## src/rtl/load_store_unit_if.sv

```systemverilog
// Request/response, status and memory-side signals of load_store_unit.
// slave = the LSU itself; master = the execute stage plus data memory facing it.
interface load_store_unit_if;
  logic        req_valid;
  logic        req_ready;
  logic        req_store;
  logic [2:0]  req_funct3;
  logic [63:0] req_addr;
  logic [63:0] req_wdata;

  logic        resp_valid;
  logic [63:0] resp_rdata;
  logic        resp_err;
  logic        busy;

  logic [63:0] mem_address;
  logic [63:0] mem_wdata;
  logic        mem_write;
  logic        mem_read;
  logic [63:0] mem_rdata;

  modport slave (
    input  req_valid, req_store, req_funct3, req_addr, req_wdata, mem_rdata,
    output req_ready, resp_valid, resp_rdata, resp_err, busy,
           mem_address, mem_wdata, mem_write, mem_read
  );

  modport master (
    output req_valid, req_store, req_funct3, req_addr, req_wdata, mem_rdata,
    input  req_ready, resp_valid, resp_rdata, resp_err, busy,
           mem_address, mem_wdata, mem_write, mem_read
  );
endinterface

```

## src/rtl/load_store_unit.sv

```systemverilog
// RV64 load/store front end to a 64-bit doubleword memory; sub-doubleword stores use read-modify-write.
// Latency load/SD 2, SB/SH/SW 3, error 1; one request in flight, no response backpressure; LSU_MISALIGN_TRAP_EN traps misaligned accesses.
module load_store_unit (
  input  logic              clk,
  input  logic              rst_n,
  load_store_unit_if.slave  bus
);

  typedef enum logic [1:0] {
    IDLE = 2'd0,
    RD   = 2'd1,
    WR   = 2'd2,
    RESP = 2'd3
  } state_t;

  state_t      state;
  state_t      state_next;

  logic [63:0] addr_q;
  logic [63:0] wdata_q;
  logic [2:0]  funct3_q;
  logic        store_q;
  logic [63:0] old_q;

  logic        resp_valid_q;
  logic        resp_err_q;
  logic [63:0] resp_rdata_q;

  logic        accept;
  logic        req_illegal;
  logic        req_misaligned;
  logic        req_bad;
  logic        req_full_store;

  logic [5:0]  q_shift;
  logic [63:0] q_mask;
  logic [63:0] lane_mask;
  logic [63:0] merged;
  logic [63:0] load_field;
  logic [63:0] load_result;

  function automatic logic [63:0] size_mask(input logic [1:0] sz);
    case (sz)
      2'd0:    size_mask = 64'h0000_0000_0000_00FF;
      2'd1:    size_mask = 64'h0000_0000_0000_FFFF;
      2'd2:    size_mask = 64'h0000_0000_FFFF_FFFF;
      default: size_mask = 64'hFFFF_FFFF_FFFF_FFFF;
    endcase
  endfunction

  // Natural alignment: clear the low offset bits that the access size covers.
  function automatic logic [2:0] align_off(input logic [2:0] off, input logic [1:0] sz);
    case (sz)
      2'd0:    align_off = off;
      2'd1:    align_off = {off[2:1], 1'b0};
      2'd2:    align_off = {off[2], 2'b00};
      default: align_off = 3'd0;
    endcase
  endfunction

  // ---------------------------------------------------------------- request decode
  assign accept         = bus.req_valid && (state == IDLE);
  assign req_illegal    = bus.req_store ? bus.req_funct3[2] : (bus.req_funct3 == 3'd7);
  assign req_misaligned = (bus.req_addr[2:0] != align_off(bus.req_addr[2:0], bus.req_funct3[1:0]));
  assign req_full_store = bus.req_store && (bus.req_funct3[1:0] == 2'd3);

`ifdef LSU_MISALIGN_TRAP_EN
  assign req_bad = req_illegal || req_misaligned;
`else
  assign req_bad = req_illegal;
`endif

  // ---------------------------------------------------------------- FSM: state register
  always_ff @(posedge clk or negedge rst_n) begin
    if (!rst_n) begin
      state <= IDLE;
    end else begin
      state <= state_next;
    end
  end

  // ---------------------------------------------------------------- FSM: next state
  always_comb begin
    state_next = state;
    case (state)
      IDLE: begin
        if (accept) begin
          if (req_bad) begin
            state_next = RESP;
          end else if (req_full_store) begin
            state_next = WR;
          end else begin
            state_next = RD;
          end
        end
      end
      RD:      state_next = store_q ? WR : RESP;
      WR:      state_next = RESP;
      RESP:    state_next = IDLE;
      default: state_next = IDLE;
    endcase
  end

  // ---------------------------------------------------------------- FSM: outputs
  always_comb begin
    bus.req_ready   = (state == IDLE);
    bus.busy        = (state != IDLE);
    bus.mem_read    = (state == RD);
    bus.mem_write   = (state == WR);
    bus.mem_wdata   = (state == WR) ? merged : 64'h0;
    bus.mem_address = {3'b000, addr_q[63:3]};
    bus.resp_valid  = resp_valid_q;
    bus.resp_err    = resp_err_q;
    bus.resp_rdata  = resp_rdata_q;
  end

  // ---------------------------------------------------------------- datapath
  assign q_shift   = {align_off(addr_q[2:0], funct3_q[1:0]), 3'b000};
  assign q_mask    = size_mask(funct3_q[1:0]);
  assign lane_mask = q_mask << q_shift;

  always_comb begin
    merged = (old_q & ~lane_mask) | ((wdata_q & q_mask) << q_shift);
    if (funct3_q[1:0] == 2'd3) begin
      merged = wdata_q;
    end
  end

  // Loads resolve straight from the memory read port so the result lands in RESP.
  assign load_field = (bus.mem_rdata >> q_shift) & q_mask;

  always_comb begin
    case (funct3_q)
      3'd0:    load_result = {{56{load_field[7]}},  load_field[7:0]};
      3'd1:    load_result = {{48{load_field[15]}}, load_field[15:0]};
      3'd2:    load_result = {{32{load_field[31]}}, load_field[31:0]};
      default: load_result = load_field;
    endcase
  end

  always_ff @(posedge clk or negedge rst_n) begin
    if (!rst_n) begin
      addr_q   <= 64'h0;
      wdata_q  <= 64'h0;
      funct3_q <= 3'd0;
      store_q  <= 1'b0;
      old_q    <= 64'h0;
    end else begin
      if (accept) begin
        addr_q   <= bus.req_addr;
        wdata_q  <= bus.req_wdata;
        funct3_q <= bus.req_funct3;
        store_q  <= bus.req_store;
      end
      if (state == RD) begin
        old_q <= bus.mem_rdata;
      end
    end
  end

  // Response registers hold non-zero values only while in RESP.
  always_ff @(posedge clk or negedge rst_n) begin
    if (!rst_n) begin
      resp_valid_q <= 1'b0;
      resp_err_q   <= 1'b0;
      resp_rdata_q <= 64'h0;
    end else begin
      resp_valid_q <= (state_next == RESP);
      resp_err_q   <= (state == IDLE) && accept && req_bad;
      resp_rdata_q <= ((state == RD) && !store_q) ? load_result : 64'h0;
    end
  end

endmodule

```

## src/flat_wrapper.sv

```systemverilog
// flat-port wrapper written by rule: the top's interface ports become plain ports
module load_store_unit_flat 
  (clk, rst_n, bus_req_valid, bus_req_store, bus_req_funct3, bus_req_addr, bus_req_wdata, bus_mem_rdata, bus_req_ready, bus_resp_valid, bus_resp_rdata, bus_resp_err, bus_busy, bus_mem_address, bus_mem_wdata, bus_mem_write, bus_mem_read);
  load_store_unit_if bus_i ();
  input  logic clk;
  input  logic rst_n;
  input wire logic [$bits(bus_i.req_valid)-1:0] bus_req_valid;
  input wire logic [$bits(bus_i.req_store)-1:0] bus_req_store;
  input wire logic [$bits(bus_i.req_funct3)-1:0] bus_req_funct3;
  input wire logic [$bits(bus_i.req_addr)-1:0] bus_req_addr;
  input wire logic [$bits(bus_i.req_wdata)-1:0] bus_req_wdata;
  input wire logic [$bits(bus_i.mem_rdata)-1:0] bus_mem_rdata;
  output wire logic [$bits(bus_i.req_ready)-1:0] bus_req_ready;
  output wire logic [$bits(bus_i.resp_valid)-1:0] bus_resp_valid;
  output wire logic [$bits(bus_i.resp_rdata)-1:0] bus_resp_rdata;
  output wire logic [$bits(bus_i.resp_err)-1:0] bus_resp_err;
  output wire logic [$bits(bus_i.busy)-1:0] bus_busy;
  output wire logic [$bits(bus_i.mem_address)-1:0] bus_mem_address;
  output wire logic [$bits(bus_i.mem_wdata)-1:0] bus_mem_wdata;
  output wire logic [$bits(bus_i.mem_write)-1:0] bus_mem_write;
  output wire logic [$bits(bus_i.mem_read)-1:0] bus_mem_read;
  assign bus_i.req_valid = bus_req_valid;
  assign bus_i.req_store = bus_req_store;
  assign bus_i.req_funct3 = bus_req_funct3;
  assign bus_i.req_addr = bus_req_addr;
  assign bus_i.req_wdata = bus_req_wdata;
  assign bus_i.mem_rdata = bus_mem_rdata;
  assign bus_req_ready = bus_i.req_ready;
  assign bus_resp_valid = bus_i.resp_valid;
  assign bus_resp_rdata = bus_i.resp_rdata;
  assign bus_resp_err = bus_i.resp_err;
  assign bus_busy = bus_i.busy;
  assign bus_mem_address = bus_i.mem_address;
  assign bus_mem_wdata = bus_i.mem_wdata;
  assign bus_mem_write = bus_i.mem_write;
  assign bus_mem_read = bus_i.mem_read;
  load_store_unit u_core (.clk(clk), .rst_n(rst_n), .bus(bus_i));
endmodule
```

## config.mk

```make
export PLATFORM = ihp-sg13g2
export DESIGN_NAME = load_store_unit_flat
export DESIGN_NICKNAME = d
export VERILOG_FILES = /design/src/rtl/load_store_unit_if.sv /design/src/rtl/load_store_unit.sv /design/src/flat_wrapper.sv
export SDC_FILE = /design/constraint.sdc
export NUM_CORES = 1
export LEC_CHECK = 0
export ABC_AREA = 1
export BUFFER_PORTS_ARGS = -buffer_cell sg13g2_buf_1
export CAP_MARGIN = 20
export CORE_MARGIN = 22
export CORE_UTILIZATION = 54
export CTS_BUF_LIST = sg13g2_buf_16
export DETAILED_ROUTE_END_ITERATION = 10
export HOLD_SLACK_MARGIN = 0.15
export PLACE_DENSITY = 0.89
export SYNTH_ARGS = -nofsm -noshare
export SYNTH_HDL_FRONTEND = slang
export SYNTH_SLANG_ARGS = --single-unit
```

## constraint.sdc

```tcl
create_clock -name clk -period 1.74 [get_ports clk]
set_input_delay 0.261 -clock clk [delete_from_list [all_inputs] [get_ports clk]]
set_output_delay 0.261 -clock clk [all_outputs]
set_load 0.05 [all_outputs]
```

==> results of run 1 <==
power by group through the flow:
stage / Clock [uW] / Sequential (uW) / Combinational (uW)
after detailed placement: 0 / 13200 / 13900
after CTS: 5990 / 13200 / 14500
after global routing: 6240 / 13400 / 16700
final: 6060 / 13300 / 16100
after floorplan: 0 / 13500 / 8960
after global placement: 0 / 13100 / 13600
path summary, 6_finish.rpt:
check	endpoint	slack, ns
max	bus_mem_wdata[50]	-0.23
min	u_core.wdata_q[35]	0.18
max reg2reg	u_core.bus.resp_rdata[16]	-0.08
min reg2reg	u_core.old_q[4]	0.29
max in group asynchronous	u_core.wdata_q[62]	0.79
min in group asynchronous	u_core.bus.resp_rdata[49]	0.43
metrics by stage:
| step | total power (uW) | hold slack [ns] | instance area (sq um) | std cells |
|---|---|---|---|---|
| CTS | 33700 | 0.156 | 31400 | 1969 |
| finish | 35400 | 0.178 | 32100 | 1997 |
| global route | 36400 | 0.150 | 32100 | 1997 |
| floorplan | 22500 | 0.267 | 24700 | 1465 |
| detailed placement | 27100 | 0.284 | 28800 | 1908 |
| global placement | 26700 | 0.282 | 28800 | 1908 |
cell usage in the layout (no fill, tap or decap), types with 7 or more instances in the layout:
master,instances
nand2_2,26
buf_8,83
dfrbpq_1,262
inv_1,81
a21oi_2,66
o21ai_1,162
nand3_1,47
inv_2,7
a221oi_1,7
buf_16,49
mux2_1,136
nand2b_1,24
nor2_2,10
a22oi_1,45
nor2b_2,60
buf_1,510
nor2b_1,10
a21oi_1,53
nor2_1,32
a21o_1,14
buf_4,15
nand2_1,222
buf_2,46
state kept, by name, summed over array words and instances (netlist names):
signal / cells
u_core.store_q: 1
u_core.wdata_q: 64
u_core.bus.resp_valid: 1
u_core.old_q: 64
u_core.funct3_q: 3
u_core.addr_q: 64
u_core.bus.resp_err: 1
u_core.bus.resp_rdata: 64
u_core.state: 2
layer usage:
metal / vias to the layer above / part of all wire [%]
Metal3: 1509 / 41
Metal4: 86 / 16
Metal5: - / 0.59
Metal2: 6702 / 43
Metal1: 6101 / -
cell families (layout without fill, tap and decap cells):
logic type,after synthesis,count (layout),synth area share [%]
AOI/OAI and AO/OA,347,347,13.7
buffers and inverters,266,798,8.42
DFF,264,264,52.5
muxes,136,136,10.0
other,1,3,0.0294
and+or+nand+nor,449,449,15.4
cell usage after synthesis (2+ instances only):
master	instances	area (sq um)
dfrbpq_1	264	12900
nand2_1	245	1780
o21ai_1	162	1470
buf_1	143	1040
mux2_1	136	2470
a21oi_1	109	989
inv_1	91	495
nor2b_2	60	762
nand3_1	47	426
a22oi_1	45	488
nor2_1	41	298
nand2b_1	26	236
a21o_1	14	178
buf_2	14	127
a21oi_2	10	145
nor2b_1	10	90.7
and2_1	9	81.6
a221oi_1	7	102
buf_4	6	87.1
buf_8	5	118
buf_16	4	181
nand2_2	3	32.7
and3_1	2	25.4
inv_4	2	21.8
nand4_1	2	21.8
nor3_1	2	18.1
what timing repair did:
action | 4_1_cts | 5_1_grt
setup buffers | 12 | 30
pin swaps | 16 | 60
hold buffers | 0 | 1
hold endpoints to repair | 0 | 1
endpoints found under the setup margin | 72 | 122
gates resized for setup | 71 | 106
cell type report:
type,count,area (sq um)
clock buffer,49,2220
fill,1739,13000
inverter,94,557
multi-input combinational,932,10100
sequential,264,12900
tie,3,21.8
timing repair buffer,655,6310
==> results.json, run 1 <==
{
  "status": "finished with violations",
  "violations": "negative setup slack",
  "grt_first_pass_wirelength_mm": 108,
  "p_leak_uw": 1.15,
  "fin_ws_ns": -0.231,
  "h-tree-depth": 3,
  "taps": 0,
  "final_core_util_pct": 71.2,
  "route.metal4.wl_mm": 13.1,
  "ys_seq_area_share_pct": 52.5,
  "startpoint": "u_core.funct3_q[1]",
  "post-route-period-util_pct": 113,
  "clock.fmax_mhz": 507,
  "hp-start": "bus_req_wdata[35]",
  "slowest_stage": "dfrbpq_2",
  "use_metal3_pct": 22.1,
  "ant_nets": 0,
  "antenna_found_initial": 0,
  "drv_fanout": 0,
  "power.share.switching_pct": 37.9,
  "first_pass_iters": 5,
  "fp.dieH_um": 258,
  "io_buffers": 393,
  "wl_mm": 82.7,
  "viasPerCell": 7.21,
  "synth_flop_cell": "dfrbpq_1",
  "drt_iter0_drc": 1676,
  "dpl_worst_slack_ns": -0.0789,
  "rsz0062_at_grt": "yes",
  "dieArea_sq_um": 66400,
  "finalMaxSlewViolations": 0,
  "crit_chain": "nor2_2, nand2_2, buf_4, inv_4, nor2_2, buf_8, inv_2, o21ai_1, a22oi_1, a21oi_2, buf_8",
  "path_max_fanout": 5,
  "cp-end-kind": "output port",
  "metal2Wirelength_mm": 35.2,
  "tns_ns": -5.99,
  "grt-busiest-layer": "Metal2",
  "power_frac_comb_pct": 45.4,
  "critPathRequiredTime_ns": 1.48,
  "grt_overflow": 0,
  "worst-path-stages": 11,
  "synth.yosys.warnings": 1,
  "remaining_drc_errors": 0,
  "finClkSkew_ns": 0.0135,
  "drv_cap": 0,
  "critPathKind": "reg2out",
  "synth_cells": 1463,
  "start_kind": "register",
  "wl_per_cell_um": 41.4,
  "numClockSinks": 264,
  "core_area_sq_um": 45100,
  "rows": 56,
  "syn_to_final_growth_pct": 30.3,
  "crit_arrival_ns": 1.71,
  "worstHoldPathCells": 2,
  "finalSetupViolations": 74,
  "hold_class": "in2reg",
  "slowest_delay_ns": 0.22,
  "ios": 397,
  "use_metal4_pct": 2.47,
  "numCtsBuffers": 42,
  "rr_startpoint": "u_core.funct3_q[1]",
  "power_density_nw_per_um2": 1100,
  "synth.distinct_cells": 30,
  "die_w_um": 258,
  "postSynthAreaPerCell_sq_um": 16.8,
  "period_needed_ns": 1.97,
  "tightest_slew_ns": 0.307,
  "clock-root-buffer": "buf_16",
  "switchingPower_uw": 13400,
  "layout-drive-gt1-share_pct": 18.9,
  "grt_max_degree": 9,
  "cts.path.max_buffers": 3,
  "clk_latency_ns": 0.27,
  "crit_buf_inv": 5,
  "netlist_area_sq_um": 24600,
  "gp_congestion": 0.637,
  "slew_headroom_pct": 87.8,
  "start_util_pct": 54.6,
  "fin_nets": 2191,
  "dr_wl_metal3_mm": 33.9,
  "seqPwrFrac_pct": 37.4,
  "path_delay_family": "compound AO/OA/AOI/OAI gates",
  "clk_pin_slew_ns": 0.03,
  "clkPwrFrac_pct": 17.1,
  "antenna_cells": 0,
  "ys_seq_elements": 264,
  "grt_usage_pct": 14.8,
  "ir_drop_mv": 19.6,
  "use_metal2_pct": 36.3,
  "finalHoldViolCount": 0,
  "grt_pass1_vias": 13300,
  "num_vias": 14400,
  "place_hpwl_mm": 59.7,
  "worstRegToRegCells": 11,
  "p_int_uw": 22000,
  "cts_tree": "done"
}
Note: power is estimated with default switching activity, not from simulation.
==> run 2, diff against run 1 <==
--- a/config.mk
+++ b/config.mk
@@ -9,11 +9,11 @@
 export BUFFER_PORTS_ARGS = -buffer_cell sg13g2_buf_1
 export CAP_MARGIN = 20
 export CORE_MARGIN = 22
-export CORE_UTILIZATION = 54
+export CORE_UTILIZATION = 49
 export CTS_BUF_LIST = sg13g2_buf_16
 export DETAILED_ROUTE_END_ITERATION = 10
 export HOLD_SLACK_MARGIN = 0.15
-export PLACE_DENSITY = 0.89
+export PLACE_DENSITY = 0.85
 export SYNTH_ARGS = -nofsm -noshare
 export SYNTH_HDL_FRONTEND = slang
 export SYNTH_SLANG_ARGS = --single-unit
==> constraint.sdc (replaced) <==
create_clock -name clk -period 1.7 [get_ports clk]
set_input_delay 0.255 -clock clk [delete_from_list [all_inputs] [get_ports clk]]
set_output_delay 0.255 -clock clk [all_outputs]
set_load 0.05 [all_outputs]
==> run 2 against run 1 <==
The flow still finishes with violations (negative setup slack). Register-to-register slack better by 0.04 ns. Sequential power hardly changed. Global-route usage is 1.6 points lower. Die area is 8.4% higher. Non-clock buffer count is 33 higher. Utilization is 5.5 points lower. Clock power is 1% higher. Clock-buffer cell count stayed put. Combinational power hardly changed. Clock skew is 0.0069 ns lower. Sequential share of layout area is 0.87 points lower. Sequential cell count stayed put. Largest power group unchanged.
==> results.json, run 2 (synthesis results as in run 1) <==
{
  "status": "finished with violations",
  "violations": "negative setup slack",
  "clkPwrFrac_pct": 17.1,
  "antenna_found_initial": 0,
  "grt_pass1_vias": 13000,
  "h-tree-depth": 3,
  "final_common_cell": "buf_1",
  "critPathRequiredTime_ns": 1.44,
  "cp-end-kind": "output port",
  "start_util_pct": 49.3,
  "path_max_fanout": 8,
  "finClkSkew_ns": 0.00663,
  "numClockSinks": 264,
  "slowest_delay_ns": 0.23,
  "rows": 59,
  "power_frac_comb_pct": 45.1,
  "drt_iter0_drc": 1554,
  "clk_latency_ns": 0.26,
  "drv_cap": 0,
  "dieArea_sq_um": 72000,
  "clk_pin_slew_ns": 0.03,
  "first_pass_iters": 5,
  "slowest_stage": "dfrbpq_2",
  "fin_ws_ns": -0.140,
  "wl_mm": 78.7,
  "remaining_drc_errors": 0,
  "regArea_sq_um": 12900,
  "fin_nets": 2224,
  "hold_class": "in2reg",
  "cts_tree": "done",
  "seqPwrFrac_pct": 37.7,
  "finalHoldViolCount": 0,
  "period_needed_ns": 1.84,
  "grt_usage_pct": 13.2,
  "numCtsBuffers": 42,
  "clock-root-buffer": "buf_16",
  "place_hpwl_mm": 60.4,
  "ios": 397,
  "multi_input_area_sq_um": 10100,
  "grt_overflow": 0,
  "switchingPower_uw": 13200,
  "post-route-period-util_pct": 108,
  "viasPerCell": 6.86,
  "power_density_nw_per_um2": 1090,
  "tightest_slew_ns": 0.353,
  "p_int_uw": 22700,
  "die_w_um": 268,
  "finalPower_uw": 35900,
  "power.share.switching_pct": 36.8,
  "gp_congestion": 0.634,
  "ant_nets": 0,
  "taps": 0,
  "grt_first_pass_wirelength_mm": 106,
  "cts.path.max_buffers": 3,
  "fillerInstances": 2130,
  "core_area_sq_um": 50000,
  "crit_arrival_ns": 1.58,
  "path_common_cell": "buf_1",
  "critPathKind": "reg2out",
  "grt_max_degree": 9,
  "num_vias": 13900,
  "ir_drop_mv": 21.5,
  "io_buffers": 393,
  "antenna_cells": 0,
  "start_kind": "register",
  "layout-drive-gt1-share_pct": 19.5,
  "drv_fanout": 0,
  "finalMaxSlewViolations": 0,
  "clock.fmax_mhz": 544,
  "crit_chain": "buf_1, buf_1, buf_2, a22oi_1, nand2b_1, a21oi_1, buf_8",
  "syn_to_final_growth_pct": 33.2,
  "wl_per_cell_um": 38.7,
  "final_cell_mix": "buf_1, dfrbpq_1, nand2_1",
  "rsz0062_at_grt": "yes",
  "p_leak_uw": 1.41,
  "slew_headroom_pct": 85.9,
  "fp.dieH_um": 268,
  "final_core_util_pct": 65.7,
  "finalSetupViolations": 35
}
[run 2: changes by cell type in the layout (fill, tap and decap cells not counted), moves of 2 or more]
cell           change
a21oi_2            -2
buf_8              +9
buf_4              +8
a21oi_1            +2
buf_1             -13
dlygate4sd3_1     +27
[run 2: timing repair]
item	CTS	global route
setup endpoints to repair	66	123
gates resized for setup	83	112
pin swaps	22	49
gates cloned	0	0
setup buffers	12	24
hold endpoints to repair	16	12
hold buffers	16	12
[run 2: power groups by stage]
stage | Combinational (uW) | Sequential, uW | Clock [uW]
6_report | 16200 | 13600 | 6150
5_1_grt | 17000 | 13800 | 6360
4_1_cts | 15000 | 13500 | 6120
3_5_place_dp | 14300 | 13600 | 0
3_3_place_gp | 14000 | 13500 | 0
2_1_floorplan | 9170 | 13900 | 0
[run 2: metal layers]
layer / GRT usage [%] / wire length, um / share of wire (%) / vias to the layer above
Metal4: 1.68 / 9500 / 12 / 58
Metal5: 0.0429 / 427 / 0.54 / -
Metal1: - / - / - / 6169
Metal3: 19.9 / 33000 / 42 / 1144
Metal2: 32.5 / 35800 / 45 / 6562
[run 2: final cells by class]
cell class	count	area share [%]
clock buffer	49	6.77
inverter	94	1.68
multi-input combinational	932	30.6
timing repair buffer	688	21.4
tie	3	0.0663
sequential	264	39.4
[run 2: per-stage QoR]
step / instance area (sq um) / hold slack [ns] / TNS, ns / cells / setup slack, ns
6_report: 32800 / 0.182 / -1.35 / 2030 / -0.140
5_1_grt: 32800 / 0.151 / -7.90 / 2030 / -0.180
4_1_cts: 31900 / 0.150 / -0.724 / 1995 / -0.0753
3_5_place_dp: 29000 / 0.282 / -0.0259 / 1919 / -0.00956
3_3_place_gp: 29000 / 0.280 / 0 / 1918 / 0.0724
2_1_floorplan: 24700 / 0.267 / 0 / 1465 / 0.0103
[run 2: critical path: cells and delay by family (launching register included)]
kind | cells | cell delay, ns
AND/OR/NAND/NOR | 1 | 0.15
AO/OA/AOI/OAI | 2 | 0.31
flip-flops | 1 | 0.23
buffers and inverters | 4 | 0.63
[run 2: final timing paths]
path,depth (start not counted),endpoint,start,slack [ns]
setup / recovery,7,bus_mem_wdata[29],u_core.funct3_q[1],-0.14
hold / removal,3,u_core.wdata_q[2],bus_req_wdata[2],0.18
setup reg to reg,14,u_core.bus.resp_rdata[21],u_core.funct3_q[1],-0.04
hold reg to reg,2,u_core.old_q[16],u_core.old_q[16],0.30
max in group asynchronous,4,u_core.bus.resp_rdata[54],rst_n,0.66
min in group asynchronous,2,u_core.old_q[57],rst_n,0.59
